==> src/rtl/rptr_empty_lvl.sv <==
// rptr_empty_lvl: read-side pointer, empty/almost-empty/level and sticky underflow status for a dual-clock FIFO
module rptr_empty_lvl #(
  parameter int ASIZE = 4,
  parameter int AEMPTY_LVL = 2
) (
  input  logic             rclk,
  input  logic             rrst,
  input  logic             rinc,
  input  logic [ASIZE:0]   rq2_wptr,
  input  logic             rclr_err,
  output logic [ASIZE-1:0] raddr,
  output logic [ASIZE:0]   rptr,
  output logic             rempty,
  output logic             raempty,
  output logic [ASIZE:0]   rlevel,
  output logic             runderflow
);
  localparam logic [ASIZE:0] AE = (ASIZE+1)'(AEMPTY_LVL);
  logic [ASIZE:0] rbin, rbin_next, rgray_next, wbin, lvl_next;
  assign raddr = rbin[ASIZE-1:0];
  // next pointers; write pointer decoded from Gray as a prefix XOR from the MSB down
  always_comb begin
    rbin_next = rbin + (ASIZE+1)'(rinc & ~rempty);
    rgray_next = (rbin_next >> 1) ^ rbin_next;
    for (int i = 0; i <= ASIZE; i++) wbin[i] = ^(rq2_wptr >> i);
    lvl_next = wbin - rbin_next;
  end
  // pointer and status registers describe the state after the edge
  always_ff @(posedge rclk) begin
    if (rrst) begin
      rbin <= '0;
      rptr <= '0;
      rempty <= 1'b1;
      raempty <= 1'b1;
      rlevel <= '0;
      runderflow <= 1'b0;
    end else begin
      rbin <= rbin_next;
      rptr <= rgray_next;
      rempty <= rgray_next == rq2_wptr;
      raempty <= lvl_next <= AE;
      rlevel <= lvl_next;
      runderflow <= (rinc & rempty) | (runderflow & ~rclr_err);
    end
  end
endmodule

==> config.mk <==
export PLATFORM = asap7
export DESIGN_NAME = rptr_empty_lvl
export DESIGN_NICKNAME = d
export VERILOG_FILES = /design/src/rtl/rptr_empty_lvl.sv
export SDC_FILE = /design/constraint.sdc
export NUM_CORES = 1
export LEC_CHECK = 0
export BUFFER_PORTS_ARGS = -buffer_cell BUFx3_ASAP7_75t_R
export CORE_MARGIN = 1
export CORE_UTILIZATION = 58
export CORNER = TC
export DETAILED_ROUTE_END_ITERATION = 6
export PLACE_DENSITY = 0.81
export SETUP_SLACK_MARGIN = 2.0
export SYNTH_ARGS = -nofsm -noshare
export SYNTH_HDL_FRONTEND = slang
export SYNTH_SLANG_ARGS = --single-unit
export TNS_END_PERCENT = 10
==> constraint.sdc <==
# times in ps, capacitances in fF
create_clock -name rclk -period 1335 [get_ports rclk]
set_input_delay 133.5 -clock rclk [delete_from_list [all_inputs] [get_ports rclk]]
set_output_delay 133.5 -clock rclk [all_outputs]
set_load 5 [all_outputs]
# After elaboration in Yosys (flattened, before gate mapping)
# Cells that the tools add are included.
dict set report word_totals {
  register_bits 18
  latch_bits 0
  mem_bits_rw 0
  mem_bits_ro 0
  input_bits 9
  output_inout_bits 17
  elab_cells 22
  memories 0
}
dict set report classes {
  addsub 2
  n_mul 0
  div_mod_pow 0
  order_cmp 1
  eq_ne 1
  shift 0
  muxes 0
  bitwise 7
  reduce_logical 5
}
# operator count
set ops {}
lappend ops {{$reduce_xor 5->1} 5}
lappend ops {{$add 5x5->5} 1}
lappend ops {{$and 1x5->5} 1}
lappend ops {{$eq 5x5->1} 1}
lappend ops {{$le 5x2->1 const B} 1}
lappend ops {{$not 1->5} 1}
lappend ops {{$sub 5x5->5} 1}
lappend ops {{$xor 4x5->5} 1}
lappend ops {{$and 1x1->1} 2}
lappend ops {{$not 1->1} 1}
lappend ops {{$or 1x1->1} 1}

# Logic depth before layout (Yosys ltp)
# Gate-level depths: netlist (run 1).
dict set report depth {
  depth_word 5
  ltp_mapped 13
  ltp_nobuf 12
}

# Least setup slack after synthesis (run 1)
# No wires, ideal clock.
dict set report synth_timing {
  path_kind {input-to-reg}
  startpoint {in rq2_wptr[4]}
  endpoint {reg raempty}
  setup_ps 19.0
  t_arrival_ps 519.4
  required_ps 1316.0
  path_slack_ps 796.5
  cell_stages 13
  path_buffers 1
  cell_sequence {XNOR2x1 -> XNOR2x1 -> XNOR2x1 -> XNOR2x1 -> OR2x2 -> BUFx3 -> FAx1 -> FAx1 -> XNOR2x2 -> AO21x1 -> AO31x2 -> AND5x1 -> OA21x2}
}
dict set report synth_via {
  elab_chain_cells 3
  elab_cells_between_ends 7
  cone_classes {add/sub: 1; order compare: 1; reduce/logical: 5}
}
# element line
set synth_rtl {}
lappend synth_rtl {{start, declared} 9} ;# input logic [ASIZE:0] rq2_wptr,
lappend synth_rtl {{$reduce_xor 5->1} 25} ;# for (int i = 0; i <= ASIZE; i++) wbin[i] = ^(rq2_wptr >> i);
lappend synth_rtl {{$sub 5x5->5 (*)} 26} ;# lvl_next = wbin - rbin_next;
lappend synth_rtl {{$le 5x2->1 (*)} 41} ;# raempty <= lvl_next <= AE;
lappend synth_rtl {{end signal, assigned} 34} ;# raempty <= 1'b1;
lappend synth_rtl {{end signal, assigned} 41}
lappend synth_rtl {{end, declared} 14} ;# output logic raempty,
# Every way passes the cells marked *; elsewhere a longest branch is shown, timed or not.
# A chain may end at the register's enable or synchronous reset.

# Worst setup path after layout (run 1)
dict set report layout_timing {
  startpoint {in rq2_wptr[3]}
  endpoint {reg raempty}
}
# The elaborated chain is that of the path after synthesis.

==> out/metrics.yaml, run 1 <==
drt:
  drt-initial-drc-count: 42
  antenna_left: 0
  wl_um: 249
  post-route-drc-count: 0
  firstDrtPassIters: 2
  viasPerCell: 5.562
  wire_per_inst_um: 1.399
  num_vias: 990
global_routing:
  grt_util_m4_pct: 2.838
  grt_busiest_layer: "M3"
  grt_start_max_net_pins: 17
  grt_overflow: 0
  grt_pass1_wl_um: 423
  gr-usage-m2_pct: 13.56
  use_m3_pct: 13.84
  first_global_vias: 1013
  track_usage_pct: 6.609
min_path:
  hold_depth: 2
  min_path_type: "reg -> reg"
synthesis:
  synth-simple-area-share_pct: 25.81
  synth_top_area_share_pct: 33.24
  ys_warn_count: 1
  synth_nets: 127
  syn_inst: 116
  syn_area_um2: 14.92
  synth_area_leaders: "DFFHQNx1, INVx1, XNOR2x1, XNOR2x2, NOR2x1"
  synth_top_cell_by_area: "DFFHQNx1"
  async_flop_share_pct: 0
  ys_seq_area_share_pct: 33.24
  synth.avg_cell_area_um2: 0.1286
  synthAdderAreaFrac_pct: 2.737
  synth_comb_area_leader: "simple AND/OR/NAND/NOR gates"
  synth_cell_type_count: 31
  ys_ff_latch: 17
  synth_ff_type: "DFFHQNx1"
  synth_compound_area_share_pct: 13.98
  synth_xor_area_share_pct: 15.54
power_and_ir_drop:
  intPower_w: 0.00002882
  p_sw_w: 0.00001363
  powerDensity_nw_per_um2: 2317
  seqPwrFrac_pct: 40.8
  switching_share_pct: 32.10
  total_leakage_power_nw: 15.85
  power_w: 0.00004247
  ir_drop_mv: 1.113
  p_clk_share_pct: 24.4
  comb_power_share_pct: 34.8
floorplanning:
  fp-row-count: 18
  die_x_um: 7.071
  die_h_um: 7.071
  start_util_pct: 61.11
  fp.coreArea_um2: 24.41
  dieArea_um2: 50.00
  ios: 26
run_status:
  outcome: "finished, final reports clean"
layout:
  final_core_util_pct: 75.09
  final_common_cell: "BUFx3"
  fillers: 147
  layout_common_cells: "BUFx3, INVx1, DFFHQNx1"
  layout-drive-gt1-share_pct: 40.85
  seqCellArea_um2: 4.957
  multi_input_area_um2: 8.661
  finalNetCount: 154
  syn2layout_area_growth_pct: 22.88
  insertedDiodeCount: 0
sta:
  worst_slew_pin_slew_ps: 80.22
  hold_violations: 0
  setup-tns-final_ps: 0
  hold_ws_ps: 71.55
  slew_violations: 0
  skew_ps: 3.562
  maxSlewHeadroom_pct: 74.93
  min_period_ps: 517.8
  rsz0062_at_grt: "false"
  finalSetupViolCount: 0
  setup_ws_ps: 817.2
  max_freq_mhz: 1931
  period_share_pct: 38.78
cts:
  cts_buffers: 3
  cts_resized: 0
  max-clock-path-buffers: 2
  holdBufCountCts: 0
  cts_tree: "built"
  insertion_delay_ps: 45
  clock_sinks: 17
  cts.clk_slew.worst_paths_ps: 31
  clockRootBuffer: "BUFx2"
  cts_setup_buffers: 0
  htreeDepth: 1
setup_path:
  reg2reg_depth: 11
  cp-end-kind: "register"
  start_kind: "primary input"
  timing_worst_setup_path_type: "in -> reg"
  crit_required_ps: 1369
  cp.arrival_ps: 552
  worst-path-max-fanout: 5
placement:
  post-place-ws_ps: 768.4
  portBuffers: 25
  gp_congestion: 0.4723
  hpwl_um: 205.9
flow_run:
  drv_cap: 0
[power by group through the flow]
stage               Clock (W)  Sequential (W)  Combinational [W]
floorplan                   0       0.0000179          0.0000116
global route        0.0000109       0.0000174          0.0000154
detailed placement          0       0.0000180          0.0000148
finish              0.0000104       0.0000173          0.0000148
global placement            0       0.0000180          0.0000146
CTS                 0.0000105       0.0000173          0.0000148
[stage by stage]
stage | std cells | instance area [um2]
5_1_grt | 178 | 18.33
3_5_place_dp | 174 | 17.90
4_1_cts | 178 | 18.33
2_1_floorplan | 116 | 14.92
6_report | 178 | 18.33
3_3_place_gp | 174 | 17.90
[synthesized netlist by cell type, types with 2 or more instances]
master	instances
AND5x1	2
NAND2x1	8
FAx1	2
XOR2x2	4
AND2x2	6
AOI21x1	2
OR3x1	2
XNOR2x1	5
BUFx3	2
AO31x2	2
NOR2x1	9
XNOR2x2	5
AO21x1	5
INVx1	22
DFFHQNx1	17
OR2x2	5
AND3x1	4
[routing by layer]
| metal | share of wire [%] | routed length (um) | vias up |
|---|---|---|---|
| M1 | - | - | 408 |
| M2 | 38 | 94 | 513 |
| M3 | 49 | 123 | 52 |
| M4 | 7.6 | 19 | 17 |
| M5 | 4.4 | 11 | 0 |
| M6 | 0 | 0 | 0 |
| M7 | 0 | 0 | - |
[registers in the layout (all words and copies together) (netlist names)]
name and count:
rbin 5, rlevel 5, rptr 4, raempty 1
rempty 1, runderflow 1
[cells by family after synthesis]
logic type / after synthesis
flip-flops: 17
buffers and inverters: 26
XOR/XNOR: 14
adder cells (fa/ha/maj): 2
AO/OA/AOI/OAI: 16
AND/OR/NAND/NOR: 41
[worst max-delay path: stages]
cell and delay [ps]:
BUFx3 17, XNOR2x1 31, XNOR2x1 33, XNOR2x1 39, XNOR2x1 33, OR2x2 31
FAx1 43, FAx1 39, XNOR2x2 39, AO21x1 24, AO31x2 23, AND5x1 41
OA21x2 22
[path summary, 6_finish.rpt]
| path | startpoint | endpoint | slack (ps) |
|---|---|---|---|
| max | rq2_wptr[3] | raempty$_SDFF_PP1_ | 817 |
| min | rbin[4]$_SDFF_PP0_ | rbin[4]$_SDFF_PP0_ | 72 |
| max reg2reg | rempty$_SDFF_PP1_ | raempty$_SDFF_PP1_ | 906 |
| min reg2reg | rbin[4]$_SDFF_PP0_ | rbin[4]$_SDFF_PP0_ | 72 |
[layout make-up]
cell class / count / area share [%]
Multi-Input combinational cell: 73 / 47.26
Sequential cell: 17 / 27.05
Timing Repair Buffer: 25 / 11.93
Inverter: 23 / 5.728
Clock buffer: 4 / 2.307
Tap cell: 36 / 5.728
Note: power is estimated with default switching activity, not from simulation.
==> run 2: changes to the inputs <==
- CORE_UTILIZATION: 58 -> 54
- PLACE_DENSITY: 0.81 -> 0.76
- clock period: 1335 -> 520 ps (I/O delays scaled with it)
==> out/metrics.yaml, run 2 (synthesized netlist as in run 1, its figures left out) <==
sta:
  slew_violations: 0
  skew_ps: 3.475
  rsz0062_at_grt: "false"
  max_freq_mhz: 2331
  hold_violations: 0
  finalSetupViolCount: 0
  setup_ws_ps: 90.93
  worst_slew_pin_slew_ps: 79.23
  min_period_ps: 429.1
  period_share_pct: 82.51
  setup-tns-final_ps: 0
  maxSlewHeadroom_pct: 75.24
power_and_ir_drop:
  seqPwrFrac_pct: 43.7
  total_leakage_power_nw: 15.61
  p_sw_w: 0.00003392
  switching_share_pct: 33.32
  p_clk_share_pct: 19.4
  powerDensity_nw_per_um2: 5576
  intPower_w: 0.00006785
  comb_power_share_pct: 36.9
  ir_drop_mv: 2.902
drt:
  drt-initial-drc-count: 25
  post-route-drc-count: 0
  wl_um: 238
  dr_wl_m4_um: 26
  antenna_left: 0
  firstDrtPassIters: 4
  viasPerCell: 5.450
  m3_wirelength_um: 122
  num_vias: 981
  wire_per_inst_um: 1.322
  wl_m2_um: 80
global_routing:
  track_usage_pct: 6.116
  grt_start_max_net_pins: 17
  grt_overflow: 0
  grt_pass1_wl_um: 412
  first_global_vias: 1031
floorplanning:
  die_x_um: 7.255
  start_util_pct: 56.08
  fp.coreArea_um2: 26.59
  ios: 26
  dieArea_um2: 52.64
  die_h_um: 7.255
  fp-row-count: 19
cts:
  htreeDepth: 1
  cts_buffers: 3
  cts_tree: "built"
  holdBufCountCts: 0
  clockRootBuffer: "BUFx2"
  cts.clk_slew.worst_paths_ps: 29
  clock_sinks: 17
  max-clock-path-buffers: 2
  insertion_delay_ps: 44
  cts_resized: 0
  cts_setup_buffers: 0
layout:
  fin_area_um2: 18.25
  final_common_cell: "BUFx3"
  layout-drive-gt1-share_pct: 40.85
  finalNonFillerCells: 180
  multi_input_area_um2: 8.661
  syn2layout_area_growth_pct: 22.39
  fillers: 165
  seqCellArea_um2: 4.957
  finalNetCount: 154
  insertedDiodeCount: 0
  final_core_util_pct: 68.64
  layout_common_cells: "BUFx3, INVx1, DFFHQNx1"
  top_regs: "rbin (5), rlevel (5), rptr (4)"
placement:
  place_area_um2: 17.96
  post-place-ws_ps: 38.40
  gp_congestion: 0.5243
  place_inst: 176
  hpwl_um: 202.2
  portBuffers: 25
setup_path:
  timing_worst_setup_path_type: "in -> reg"
  cp-end-kind: "register"
  start_kind: "primary input"
  rrSetupSlack_ps: 94
  worst-path-max-fanout: 5
  cp.arrival_ps: 462
  crit_required_ps: 553
min_path:
  min_path_type: "in -> reg"
run_status:
  outcome: "finished, final reports clean"
flow_run:
  drv_cap: 0
[run 2: cell type report]
| type | count | area share, % |
|---|---|---|
| Multi-Input combinational cell | 73 | 47.44 |
| Tap cell | 38 | 6.070 |
| Timing Repair Buffer | 25 | 11.98 |
| Inverter | 23 | 5.751 |
| Sequential cell | 17 | 27.16 |
| Clock buffer | 4 | 1.597 |
[run 2: metal layers]
metal  track usage, %  part of all wire (%)
M2              11.56                    34
M3              13.13                    51
M4              2.681                    11
M5              2.409                   3.4
M6                  0                     0
M7                  0                     0
[run 2: metrics by stage]
stage | total power [W] | hold WS (ps)
after detailed placement | 0.00008400 | 72.52
after floorplan | 0.00007581 | 69.58
final | 0.0001018 | 33.38
after global placement | 0.00008366 | 71.46
after CTS | 0.0001024 | 32.92
after global routing | 0.0001049 | 32.40
[run 2: path summary, 6_finish.rpt]
kind	startpoint	to	depth (start not counted)
hold reg to reg	rbin[4]$_SDFF_PP0_	rbin[4]$_SDFF_PP0_	2
setup reg to reg	rempty$_SDFF_PP1_	raempty$_SDFF_PP1_	11
setup / recovery	rq2_wptr[4]	raempty$_SDFF_PP1_	13
hold / removal	rrst	rlevel[3]$_SDFF_PP0_	2
[run 2: worst max-delay path: stages]
cell and delay [ps]:
BUFx3 17, XNOR2x1 31, XNOR2x1 32, XNOR2x1 38
XNOR2x1 32, OR2x2 31, FAx1 44, FAx1 37
XNOR2x2 38, AO21x1 23, AO31x2 23, AND5x1 41
OA21x2 22
[run 2: power by group through the flow]
stage                     Clock (W)  Sequential (W)  Combinational, W
final                     0.0000197       0.0000445         0.0000376
after floorplan                   0       0.0000460         0.0000298
after CTS                 0.0000200       0.0000445         0.0000379
after global placement            0       0.0000461         0.0000375
after detailed placement          0       0.0000462         0.0000378
after global routing      0.0000211       0.0000446         0.0000392
==> run 3: changes to the inputs <==
- ABC_AREA: default -> 1
- CORE_UTILIZATION: 54 -> 50
- PLACE_DENSITY: 0.76 -> 0.73
- clock period: 520 -> 350 ps (I/O delays scaled with it)
==> out/metrics.yaml, run 3 <==
synthesis:
  synth_area_leaders: "DFFHQNx1, XOR2x2, OAI21x1, AOI21x1, NAND2x1"
  synth_top_cells_by_count: "INVx1, DFFHQNx1, NAND2x1, NOR2x1, OAI21x1"
  ys_ff_latch: 17
  syn_area_um2: 16.93
  ys_warn_count: 1
  synth_nets: 150
  ys_seq_area_share_pct: 29.29
  synth.avg_cell_area_um2: 0.1218
  async_flop_share_pct: 0
  yosysMostFrequentCell: "INVx1"
  synth_top_cell_by_area: "DFFHQNx1"
  syn_inst: 139
  synth_cell_type_count: 20
  synth_ff_type: "DFFHQNx1"
  synth_top_area_share_pct: 29.29
setup_path:
  slowest_delay_ps: 71
  timing_worst_setup_path_type: "reg -> reg"
  reg2reg_depth: 9
  cp_cell_sequence: "NAND2x2 > NOR2x2 > NOR2x1 > OAI21x1 > FAx1 > FAx1 > AOI21x1 > NAND2x1 > OAI21x1"
  cp-end-kind: "register"
  critPathSlowestCell: "FAx1"
  cp.arrival_ps: 360
  critPathLaunch: "rempty$_SDFF_PP1_"
  crit_required_ps: 381
  r2r-start: "rempty$_SDFF_PP1_"
  worst-path-max-fanout: 3
  start_kind: "register"
sta:
  setup_ws_ps: 21.04
  max_freq_mhz: 3040
  skew_ps: 3.654
  min_period_ps: 329.0
  rsz0062_at_grt: "false"
  period_share_pct: 93.99
  setup-tns-final_ps: 0
  worst_slew_pin_slew_ps: 87.87
  hold_violations: 0
  maxSlewHeadroom_pct: 72.54
  finalSetupViolCount: 0
  slew_violations: 0
power_and_ir_drop:
  powerDensity_nw_per_um2: 7637
  p_clk_share_pct: 24.3
  comb_power_share_pct: 35.9
  total_leakage_power_nw: 18.52
  ir_drop_mv: 5.390
  p_sw_w: 0.00005387
  seqPwrFrac_pct: 39.7
  switching_share_pct: 33.00
  power_w: 0.0001632
  intPower_w: 0.0001093
layout:
  fillers: 200
  top_regs: "rbin (5), rlevel (5), rptr (4)"
  final_common_cell: "BUFx3"
  finalNonFillerCells: 215
  fin_area_um2: 21.37
  seqCellArea_um2: 4.957
  finalNetCount: 185
  layout-drive-gt1-share_pct: 38.73
  syn2layout_area_growth_pct: 26.27
  layout_common_cells: "BUFx3, INVx1, DFFHQNx1"
  multi_input_area_um2: 10.42
  insertedDiodeCount: 0
global_routing:
  track_usage_pct: 6.474
  grt_overflow: 0
  first_global_vias: 1176
  grt_start_max_net_pins: 13
  grt_pass1_wl_um: 492
floorplanning:
  fp.coreArea_um2: 32.76
  die_h_um: 7.818
  start_util_pct: 51.67
  dieArea_um2: 61.12
  fp-row-count: 21
  die_x_um: 7.818
  ios: 26
cts:
  max-clock-path-buffers: 2
  clockRootBuffer: "BUFx2"
  insertion_delay_ps: 45
  htreeDepth: 1
  cts_setup_buffers: 0
  cts_buffers: 3
  cts_tree: "built"
  cts.clk_slew.worst_paths_ps: 32
  clock_sinks: 17
run_status:
  outcome: "finished, final reports clean"
drt:
  viasPerCell: 5.256
  post-route-drc-count: 0
  num_vias: 1130
  firstDrtPassIters: 3
  wl_um: 281
  drt-initial-drc-count: 8
  antenna_left: 0
  wire_per_inst_um: 1.307
placement:
  gp_congestion: 0.4995
  place_inst: 211
  portBuffers: 25
  post-place-ws_ps: 4.514
  hpwl_um: 253.6
  place_area_um2: 20.89
min_path:
  hold_depth: 2
  min_path_type: "in -> reg"
  hold_start: "rrst"
flow_run:
  drv_cap: 0
==> run 3: cell types whose count changed after synthesis, sizes merged, moves of 3 or more <==
cell   change
OAI21     +12
NOR2       +5
XOR2       +8
NAND2      +6
NAND3      +4
AOI21      +9
OR2        -4
OR3        -4
XNOR2      -9
INV        +5
AO21       -4
NOR3       +3
==> run 3: metal layers <==
| layer | vias up | wire, um | global-route usage [%] |
|---|---|---|---|
| M1 | 485 | - | - |
| M2 | 573 | 96 | 12.62 |
| M3 | 55 | 141 | 13.70 |
| M4 | 17 | 26 | 1.597 |
| M5 | 0 | 17 | 3.746 |
| M6 | 0 | 0 | 0 |
| M7 | - | 0 | 0 |
==> run 3: path summary, 6_finish.rpt <==
path                      endpoint  slack (ps)
min reg2reg  runderflow$_SDFF_PP0_          81
max             raempty$_SDFF_PP1_          21
min             rptr[3]$_SDFF_PP0_           4
max reg2reg     raempty$_SDFF_PP1_          21
==> run 3: layout make-up <==
class	instances	area share, %
Timing Repair Buffer	35	14.32
Multi-Input combinational cell	89	48.77
Clock buffer	4	1.978
Sequential cell	17	23.19
Tap cell	42	5.730
Inverter	28	6.003
==> run 3: power groups by stage <==
stage | registers [W] | logic (W) | clock network, W
after floorplan | 0.0000672 | 0.0000439 | 0
after global placement | 0.0000672 | 0.0000586 | 0
after detailed placement | 0.0000673 | 0.0000591 | 0
after CTS | 0.0000648 | 0.0000592 | 0.0000402
after global routing | 0.0000650 | 0.0000614 | 0.0000425
final | 0.0000648 | 0.0000587 | 0.0000397
==> run 3: per-stage QoR <==
stage / util [%] / hold WS (ps)
global route: 65.24 / 0.1417
floorplan: - / 54.80
global placement: 63.77 / 57.51
CTS: 65.06 / 3.051
detailed placement: 63.77 / 58.23
finish: 65.24 / 3.743
==> run 3: critical path, delay by kind of cell (launching register included) <==
kind	cells	cell delay [ps]
adder cells (fa/ha/maj)	2	108
AND/OR/NAND/NOR	4	79
flip-flops	1	66
AO/OA/AOI/OAI	3	60
==> run 3: cells by family (layout without fill, tap and decap cells) <==
kind of cell	after synthesis	count (layout)	synth area share, %
compound gates	27	27	18.43
xor+xnor	13	13	12.32
fa+ha+maj	2	2	2.412
buf+inv	33	67	9.819
flops	17	17	29.29
simple gates	47	47	27.73
==> run 3: timing repair <==
| item | CTS | global route |
|---|---|---|
| setup endpoints to repair | 0 | 1 |
| gates resized for setup | 0 | 1 |
| hold buffers | 0 | 0 |
